<file path="config.mk">
export PLATFORM = ihp-sg13g2
export DESIGN_NAME = alu_issue_ctrl
export DESIGN_NICKNAME = d
export VERILOG_FILES = /design/src/rtl/alu_defines.sv /design/src/rtl/alu_rsp_fifo.sv /design/src/rtl/alu_issue_ctrl.sv
export SDC_FILE = /design/constraint.sdc
export NUM_CORES = 1
export LEC_CHECK = 0
export BUFFER_PORTS_ARGS = -buffer_cell sg13g2_buf_2
export CAP_MARGIN = 20
export CORE_MARGIN = 25
export CORE_UTILIZATION = 48
export CTS_CLUSTER_SIZE = 4
export DETAILED_ROUTE_END_ITERATION = 8
export GPL_TIMING_DRIVEN = 0
export PLACE_DENSITY = 0.74
export SLEW_MARGIN = 10
export SYNTH_ARGS = -nofsm -noshare
export SYNTH_HDL_FRONTEND = slang
export SYNTH_SLANG_ARGS = --single-unit
</file>
<file path="constraint.sdc">
create_clock -name clk -period 1.65 [get_ports clk]
set_input_delay 0.2475 -clock clk [delete_from_list [all_inputs] [get_ports clk]]
set_output_delay 0.2475 -clock clk [all_outputs]
set_load 0.01 [all_outputs]
</file>
<file path="src/rtl/alu_defines.sv">
// Shared ALU definitions: opcode encoding and pipeline latency.
// Imported by the issue controller and its result FIFO.
package alu_defines;

  localparam int ALU_LATENCY = 2;

  typedef enum logic [2:0] {
    ALU_ADD = 3'd0,
    ALU_SUB = 3'd1,
    ALU_AND = 3'd2,
    ALU_OR  = 3'd3,
    ALU_XOR = 3'd4,
    ALU_SLL = 3'd5,
    ALU_SRL = 3'd6,
    ALU_SRA = 3'd7
  } alu_op_t;

endpackage

</file>
<file path="src/rtl/alu_rsp_fifo.sv">
// First-word-fall-through result FIFO with synchronous flush.
// Head data reads as zero while empty so reset/flush leave quiet outputs.
module alu_rsp_fifo
  import alu_defines::*;
#(
  parameter int WIDTH = 8,
  parameter int DEPTH = 4
) (
  input  logic                       clk,
  input  logic                       rst_n,
  input  logic                       flush,
  input  logic                       push,
  input  logic                       pop,
  input  logic [WIDTH-1:0]           din,
  output logic [WIDTH-1:0]           dout,
  output logic                       full,
  output logic                       empty,
  output logic [$clog2(DEPTH):0]     count
);

  localparam int AW = $clog2(DEPTH);
  localparam int CW = AW + 1;

  logic [WIDTH-1:0] mem [DEPTH];
  logic [AW-1:0]    wp;
  logic [AW-1:0]    rp;
  logic             do_push;
  logic             do_pop;

  assign full    = (count == CW'(DEPTH));
  assign empty   = (count == '0);
  assign do_push = push && !full;
  assign do_pop  = pop && !empty;
  assign dout    = empty ? '0 : mem[rp];

  // Pointers and occupancy; flush empties the queue at the edge.
  always_ff @(posedge clk or negedge rst_n) begin
    if (!rst_n) begin
      wp    <= '0;
      rp    <= '0;
      count <= '0;
    end else if (flush) begin
      wp    <= '0;
      rp    <= '0;
      count <= '0;
    end else begin
      if (do_push) wp <= wp + AW'(1);
      if (do_pop)  rp <= rp + AW'(1);
      case ({do_push, do_pop})
        2'b10:   count <= count + CW'(1);
        2'b01:   count <= count - CW'(1);
        default: count <= count;
      endcase
    end
  end

  // Storage array; contents need no reset since empty masks the head.
  always_ff @(posedge clk) begin
    if (do_push && !flush) mem[wp] <= din;
  end

endmodule

</file>
<file path="src/rtl/alu_issue_ctrl.sv">
// Issue/collect wrapper around a fixed-latency ALU without backpressure.
// Credits reserve FIFO space for every op in flight before it is issued.
module alu_issue_ctrl
  import alu_defines::*;
#(
  parameter int DATA_WIDTH = 32,
  parameter int TAG_WIDTH  = 4,
  parameter int RSP_DEPTH  = 4
) (
  input  logic                  clk,
  input  logic                  rst_n,
  input  logic                  flush,
  input  logic                  req_valid,
  output logic                  req_ready,
  input  logic [DATA_WIDTH-1:0] req_a,
  input  logic [DATA_WIDTH-1:0] req_b,
  input  alu_op_t               req_op,
  input  logic [TAG_WIDTH-1:0]  req_tag,
  output logic                  alu_valid_in,
  output logic [DATA_WIDTH-1:0] alu_a,
  output logic [DATA_WIDTH-1:0] alu_b,
  output alu_op_t               alu_op,
  output logic                  alu_flush,
  input  logic                  alu_valid_out,
  input  logic [DATA_WIDTH-1:0] alu_y,
  output logic                  rsp_valid,
  input  logic                  rsp_ready,
  output logic [DATA_WIDTH-1:0] rsp_y,
  output logic [TAG_WIDTH-1:0]  rsp_tag,
  output logic                  err_sync
);

  localparam int CW = $clog2(RSP_DEPTH) + 1;
  localparam int FW = DATA_WIDTH + TAG_WIDTH;
  localparam int LN = ALU_LATENCY;

  logic [LN-1:0]                tv;
  logic [LN-1:0][TAG_WIDTH-1:0] tq;
  logic                         s2v;
  logic [TAG_WIDTH-1:0]         s2t;
  logic [CW-1:0]                inflight;
  logic [CW-1:0]                cnt;
  logic [CW:0]                  credit;
  logic                         accept;
  logic                         push;
  logic                         pop;
  logic                         full;
  logic                         empty;
  logic                         err_set;
  logic [FW-1:0]                head;

  assign s2v = tv[LN-1];
  assign s2t = tq[LN-1];

  // Count ops still inside the ALU pipe.
  always_comb begin
    inflight = '0;
    for (int i = 0; i < LN; i++) begin
      inflight = inflight + CW'(tv[i]);
    end
  end

  assign credit    = {1'b0, cnt} + {1'b0, inflight};
  assign req_ready = rst_n && !flush
                  && (credit < (CW+1)'(RSP_DEPTH));
  assign accept    = req_valid && req_ready;

  assign alu_valid_in = accept;
  assign alu_a        = req_a;
  assign alu_b        = req_b;
  assign alu_op       = req_op;
  assign alu_flush    = flush;

  assign push = !flush && alu_valid_out && s2v && !full;
  assign pop  = rsp_valid && rsp_ready;

  assign err_set = !flush
                && ((alu_valid_out != s2v)
                 || (alu_valid_out && s2v && full));

  // Tag delay line tracking each issued op through the ALU.
  always_ff @(posedge clk or negedge rst_n) begin
    if (!rst_n) begin
      tv <= '0;
      tq <= '0;
    end else if (flush) begin
      tv <= '0;
    end else begin
      tv[0] <= accept;
      tq[0] <= req_tag;
      for (int i = 1; i < LN; i++) begin
        tv[i] <= tv[i-1];
        tq[i] <= tq[i-1];
      end
    end
  end

  // Sticky misalignment flag, cleared only by reset.
  always_ff @(posedge clk or negedge rst_n) begin
    if (!rst_n) begin
      err_sync <= 1'b0;
    end else if (err_set) begin
      err_sync <= 1'b1;
    end
  end

  alu_rsp_fifo #(
    .WIDTH (FW),
    .DEPTH (RSP_DEPTH)
  ) u_fifo (
    .clk   (clk),
    .rst_n (rst_n),
    .flush (flush),
    .push  (push),
    .pop   (pop),
    .din   ({alu_y, s2t}),
    .dout  (head),
    .full  (full),
    .empty (empty),
    .count (cnt)
  );

  assign rsp_valid = !empty;
  assign rsp_y     = head[FW-1:TAG_WIDTH];
  assign rsp_tag   = head[TAG_WIDTH-1:0];

endmodule
</file>
==> results.sh, run 1 <==
export IMPL_violations="fanout limit"
export IMPL_yosysSeqAreaShare_pct=56.72
export IMPL_setup_viol=0
export IMPL_layout_cells_most_common_list="165 x buf_2, 159 x dfrbpq_1, 154 x mux2_1"
export IMPL_core_area_mm2=0.02826
export IMPL_yosysWarningCount=1
export IMPL_clock_skew_ps=4.288
export IMPL_syn_inst=543
export IMPL_reg2regPathDepth=8
export IMPL_placed_area_mm2=0.01661
export IMPL_drv_fanout=1
export IMPL_netlist_area_leader_share_pct=56.72
export IMPL_nets=1025
export IMPL_cts_root_buf="buf_8"
export IMPL_first_pass_iters=4
export IMPL_antenna_found_initial=0
export IMPL_post_route_drc_count=0
export IMPL_vdd_ir_drop_max_v=0.01096
export IMPL_cts_made_buffers=49
export IMPL_yosysUniqueCellTypes=30
export IMPL_min_period_over_period_pct=94.95
export IMPL_syn_area_mm2=0.01399
export IMPL_cts_path_max_buffers=3
export IMPL_syn_avg_cell_area_um2=25.77
export IMPL_synthFlopType="dfrbpq_1"
export IMPL_vias=5055
export IMPL_numPortBuffers=147
export IMPL_tightestPinTransition_ps=287.2
export IMPL_p_leak_nw=763.0
export IMPL_clkPwrFrac_pct=39.5
export IMPL_power_switching_mw=1.645
export IMPL_holdWs_ps=52.79
export IMPL_instances_no_fill=916
export IMPL_grt_pass1_vias=5745
export IMPL_clkSlewWorstSetupHoldPaths_ps=20
export IMPL_dp_cells=867
export IMPL_p_sw_share_pct=15.58
export IMPL_insertion_delay_ps=370
export IMPL_cp_start_kind="flop"
export IMPL_hold_path_class="input port to flop"
export IMPL_crit_end="rsp_y[18]"
export IMPL_globalplace_congestion=0.7416
export IMPL_fp_dieW_um=220.7
export IMPL_route_metal3_wl_um=14180
export IMPL_drv_slew=0
export IMPL_crit_start="u_fifo.count[2]$_DFFE_PN0P_"
export IMPL_dp_slack_ps=-412.7
export IMPL_reg2reg_from="tv[1]$_DFF_PN0_"
export IMPL_holdBufCountCts=0
export IMPL_metal4_length_um=487
export IMPL_tritoncts="done"
export IMPL_max_freq_mhz=638.3
export IMPL_clock_sinks=162
export IMPL_post_route_min_period_ps=1567
export IMPL_synth_area_leaders="dfrbpq_1 57%, mux2_1 20%, mux4_1 9.8%, buf_1 4.0%, buf_8 2.7%"
export IMPL_timing_rr_end="u_fifo.mem[2][32]$_DFFE_PP_"
export IMPL_grt_overflow=0
export IMPL_synth_ff_latch_count=162
export IMPL_area_growth_pct=33.32
export IMPL_arrival_ps=1320
export IMPL_postRouteAntennaNets=0
export IMPL_r2r_slack_ps=100
export IMPL_final_common_cell="buf_2"
export IMPL_htreeDepth=5
export IMPL_outcome="complete, but fails checks"
export IMPL_fin_total_pwr_mw=10.56
export IMPL_pin_count=217
export IMPL_grt_total_usage_pct=8.885
export IMPL_path_class="flop to output pin"
export IMPL_cp_required_ps=1400
export IMPL_routed_via_density=5.519
export IMPL_setup_tns_ps=0
export IMPL_routed_wl_um=32100
export IMPL_path_max_fanout=8
export IMPL_power_frac_comb_pct=6.9
export IMPL_wire_per_inst_um=35.05
export IMPL_die_h_um=220.7
export IMPL_drive_above_1_share_pct=28.71
export IMPL_drtIter0Drc=289
export IMPL_grt_pass1_wl_um=47160
export IMPL_dpl_hpwl_um=25830
export IMPL_grt_max_degree=17
export IMPL_endpoint_kind="output pin"
export IMPL_synth_area_leader_cell="dfrbpq_1"
export IMPL_fin_area_mm2=0.01866
export IMPL_rows=44
export IMPL_worst_slack_ps=83.31
export IMPL_grt_setup_unrepaired="false"
export IMPL_diodes=0
export IMPL_die_area_mm2=0.04872
export IMPL_p_seq_share_pct=53.7
export IMPL_intPower_mw=8.911
export IMPL_metal2_length_um=17430
export IMPL_slew_limit_headroom_pct=88.54
export IMPL_p_per_area_mw_per_mm2=565.8
export IMPL_initial_core_util_pct=49.51
export IMPL_hold_viol_final=0
export IMPL_whs_path_depth=2
export IMPL_utilization_pct=66.01
export IMPL_n_tap_cell=0
export IMPL_drv_cap=0
sequential cells by signal, summed over array words and instances, names as in the netlist:
signal	flops
u_fifo.mem	144
s2t	4
tq	4
u_fifo.count	3
tv	2
u_fifo.rp	2
u_fifo.wp	2
err_sync	1
cells in the mapped netlist (2+ instances only):
cell and n:
nand2b_1 2, dfrbpq_1 162, nand2_1 3, a21oi_1 3
buf_4 5, buf_2 5, nor2_1 4, buf_8 16
mux4_1 36, nor2b_1 4, nand3_1 2, buf_1 77
o21ai_1 8, inv_1 6, xor2_1 2, mux2_1 154
and2_1 39, or3_1 2, a221oi_1 2
worst max-delay path, stage by stage (launching register included):
cell and delay (ps):
dfrbpq_2 190, buf_8 90, or3_1 220, buf_16 120
buf_8 80, buf_16 80, and2_1 80, buf_2 90
what timing repair did:
item                       4_1_cts  5_1_grt
pin swaps                        1        1
setup buffers                    3        0
hold endpoints to repair         0        0
setup endpoints to repair      133       68
resized for setup               77       13
area by class of cell:
| cell class | count | area, um^2 |
|---|---|---|
| Buffer | 99 | 1119 |
| Clock buffer | 49 | 1504 |
| Clock inverter | 2 | 10.89 |
| Fill cell | 1254 | 9605 |
| Inverter | 6 | 32.66 |
| Multi-Input combinational cell | 271 | 4964 |
| Sequential cell | 162 | 7942 |
| Tie cell | 144 | 1045 |
| Timing Repair Buffer | 183 | 2038 |
worst min path at each step:
stage | startpoint | end | slack, ps
5_1_grt | req_valid | tv[0]$_DFF_PN0_ | 30
2_1_floorplan | tv[0]$_DFF_PN0_ | tv[1]$_DFF_PN0_ | 270
3_5_place_dp | err_sync$_DFFE_PN0P_ | err_sync$_DFFE_PN0P_ | 270
3_3_place_gp | err_sync$_DFFE_PN0P_ | err_sync$_DFFE_PN0P_ | 270
4_1_cts | req_valid | tv[0]$_DFF_PN0_ | 30
6_report | req_valid | tv[0]$_DFF_PN0_ | 50
kinds of logic (layout without fill, tap and decap cells):
group                  after synthesis  after routing  share of synthesized area (%)
multiplexers                       190            190                          29.77
flip-flops                         162            162                          56.72
buffers and inverters              109            339                          7.767
AND/OR/NAND/NOR                     63             63                          4.266
AO/OA/AOI/OAI                       15             15                          1.115
XOR/XNOR                             3              3                         0.3112
other                                1            144                        0.05187
routing by layer:
metal,GRT usage [%],up-vias,part of all wire (%)
Metal2,22.22,2335,54
Metal3,14.09,79,44
Metal1,-,2639,-
Metal5,0,-,0.0093
Metal4,0.1090,2,1.5
power groups by stage:
stage | clock network, mW | logic [mW] | registers, mW
after floorplan | 0 | 0.454 | 5.68
after global placement | 0 | 0.648 | 5.70
after detailed placement | 0 | 0.677 | 5.71
after CTS | 4.20 | 0.728 | 5.66
after global routing | 4.38 | 0.784 | 5.68
final | 4.17 | 0.725 | 5.66
No activity file was read; power rests on OpenSTA's default activity.
==> run 2, diff against run 1 <==
- HOLD_SLACK_MARGIN: unset -> 0.15
- SETUP_SLACK_MARGIN: unset -> 0.3
==> run 2 against run 1 <==
The flow finishes with violations (fanout limit, setup timing). Clock skew is essentially flat. Maximum frequency is 5.1% lower. Largest cell class unchanged. Register-to-register slack barely moved. Sequential power about the same. First-iteration DRC count increased by 8.7%. Design area up 9.2%.
==> results.sh, run 2 (synthesis results as in run 1) <==
export IMPL_clkSlewWorstSetupHoldPaths_ps=20
export IMPL_path_class="flop to output pin"
export IMPL_postRouteAntennaNets=0
export IMPL_grt_pass1_wl_um=48860
export IMPL_seq_area_mm2=0.007940
export IMPL_metal4_length_um=454
export IMPL_r2r_slack_ps=110
export IMPL_drv_cap=0
export IMPL_tightestPinTransition_ps=235.8
export IMPL_clock_sinks=162
export IMPL_cp_required_ps=1400
export IMPL_outcome="complete, but fails checks"
export IMPL_htreeDepth=5
export IMPL_cts_made_buffers=49
export IMPL_initial_core_util_pct=49.51
export IMPL_insertion_delay_ps=370
export IMPL_worst_slack_ps=-1.240
export IMPL_grt_overflow=0
export IMPL_setup_viol=2
export IMPL_vdd_ir_drop_max_v=0.01384
export IMPL_max_freq_mhz=605.6
export IMPL_top_layer="Metal5"
export IMPL_cts_path_max_buffers=3
export IMPL_cp_start_kind="flop"
export IMPL_fillers=1099
export IMPL_routed_wl_um=33780
export IMPL_metal2_length_um=18760
export IMPL_numPortBuffers=147
export IMPL_die_area_mm2=0.04872
export IMPL_nets=1096
export IMPL_antenna_found_initial=0
export IMPL_p_per_area_mw_per_mm2=523.6
export IMPL_violations="fanout limit, setup timing"
export IMPL_area_growth_pct=45.53
export IMPL_arrival_ps=1400
export IMPL_fin_total_pwr_mw=10.66
export IMPL_drv_slew=0
export IMPL_setup_tns_ps=-1.607
export IMPL_reg2regPathDepth=13
export IMPL_vias=5428
export IMPL_rows=44
export IMPL_hold_path_class="input port to flop"
export IMPL_tritoncts="done"
export IMPL_path_max_fanout=8
export IMPL_wire_per_inst_um=34.22
export IMPL_grt_pass1_vias=6024
export IMPL_route_metal3_wl_um=14560
export IMPL_top_register="u_fifo.mem"
export IMPL_fp_dieW_um=220.7
export IMPL_crit_end="rsp_tag[0]"
export IMPL_drtIter0Drc=314
export IMPL_slew_limit_headroom_pct=90.59
export IMPL_dp_slack_ps=-412.7
export IMPL_post_route_drc_count=0
export IMPL_n_tap_cell=0
export IMPL_timing_rr_end="u_fifo.mem[0][6]$_DFFE_PP_"
export IMPL_cts_root_buf="buf_8"
export IMPL_grt_max_degree=17
export IMPL_reg2reg_from="u_fifo.count[1]$_DFFE_PN0P_"
export IMPL_drive_above_1_share_pct=28.57
export IMPL_core_area_mm2=0.02826
export IMPL_first_pass_iters=4
export IMPL_layout_cells_most_common_list="160 x dfrbpq_1, 157 x buf_2, 154 x mux2_1"
export IMPL_endpoint_kind="output pin"
export IMPL_routed_via_density=5.499
export IMPL_grt_total_usage_pct=9.177
export IMPL_diodes=0
export IMPL_clock_skew_ps=4.517
export IMPL_pin_count=217
export IMPL_final_common_cell="dfrbpq_1"
export IMPL_globalplace_congestion=0.7416
export IMPL_min_period_over_period_pct=100.1
export IMPL_post_route_min_period_ps=1651
export IMPL_holdWs_ps=179.9
export IMPL_die_h_um=220.7
export IMPL_dpl_hpwl_um=25830
export IMPL_hold_viol_final=0
export IMPL_p_leak_nw=707.3
export IMPL_fin_area_mm2=0.02036
export IMPL_grt_setup_unrepaired="true"
export IMPL_crit_start="u_fifo.count[2]$_DFFE_PN0P_"
export IMPL_largest_reg_flops=144
export IMPL_placed_area_mm2=0.01661
export IMPL_multiInputGateArea_mm2=0.004986
export IMPL_drv_fanout=1
[run 2: changes by cell type in the layout (fill, tap and decap cells not counted), moves of 2 or more]
cell / change
and2_2: +3
and2_1: -3
buf_2: -8
buf_4: -2
buf_16: +20
dlygate4sd3_1: +41
buf_8: +4
buf_1: +16
[run 2: timing repair]
action                     4_1_cts  5_1_grt
pin swaps                        6        9
setup endpoints to repair      179      171
hold endpoints to repair       136        0
gates resized for setup        122       35
setup buffers                   14       14
hold buffers                    41        0
[run 2: report_power, final]
group / total, mW / internal, mW / switching, mW
Clock: 4.17 / 2.88 / 1.29
Combinational: 0.824 / 0.523 / 0.301
Sequential: 5.67 / 5.59 / 0.0791
[run 2: worst min-delay path by stage]
stage | from | endpoint | slack (ps) | cells after the start
finish | flush | u_fifo.wp[1]$_DFFE_PN0P_ | 180 | 4
global route | flush | u_fifo.wp[1]$_DFFE_PN0P_ | 200 | 4
CTS | flush | u_fifo.wp[1]$_DFFE_PN0P_ | 160 | 4
detailed placement | err_sync$_DFFE_PN0P_ | err_sync$_DFFE_PN0P_ | 270 | 2
global placement | err_sync$_DFFE_PN0P_ | err_sync$_DFFE_PN0P_ | 270 | 2
floorplan | tv[0]$_DFF_PN0_ | tv[1]$_DFF_PN0_ | 270 | 1
[run 2: area by class of cell]
cell class | count | share of cell area, %
Buffer | 103 | 6.264
Clock buffer | 49 | 7.387
Clock inverter | 2 | 0.05346
Inverter | 6 | 0.1693
Multi-Input combinational cell | 271 | 24.49
Sequential cell | 162 | 38.99
Tie cell | 144 | 5.132
Timing Repair Buffer | 250 | 17.52
[run 2: stage by stage]
stage	utilization, %	cells
after floorplan	-	686
final	72.05	987
after global routing	72.05	987
after CTS	69.86	973
after detailed placement	58.78	867
after global placement	57.90	833
[run 2: layer usage]
metal   vias up  GRT usage [%]
Metal5        -              0
Metal4        2         0.1725
Metal3       83          14.41
Metal2     2554          23.07
Metal1     2789              -
[run 2: worst max-delay path, stage by stage (launching register included)]
cell and delay (ps):
dfrbpq_2 190, buf_8 80, buf_16 70, or3_1 190
buf_8 100, buf_16 80, buf_16 70, buf_16 70
and2_1 80, buf_2 90
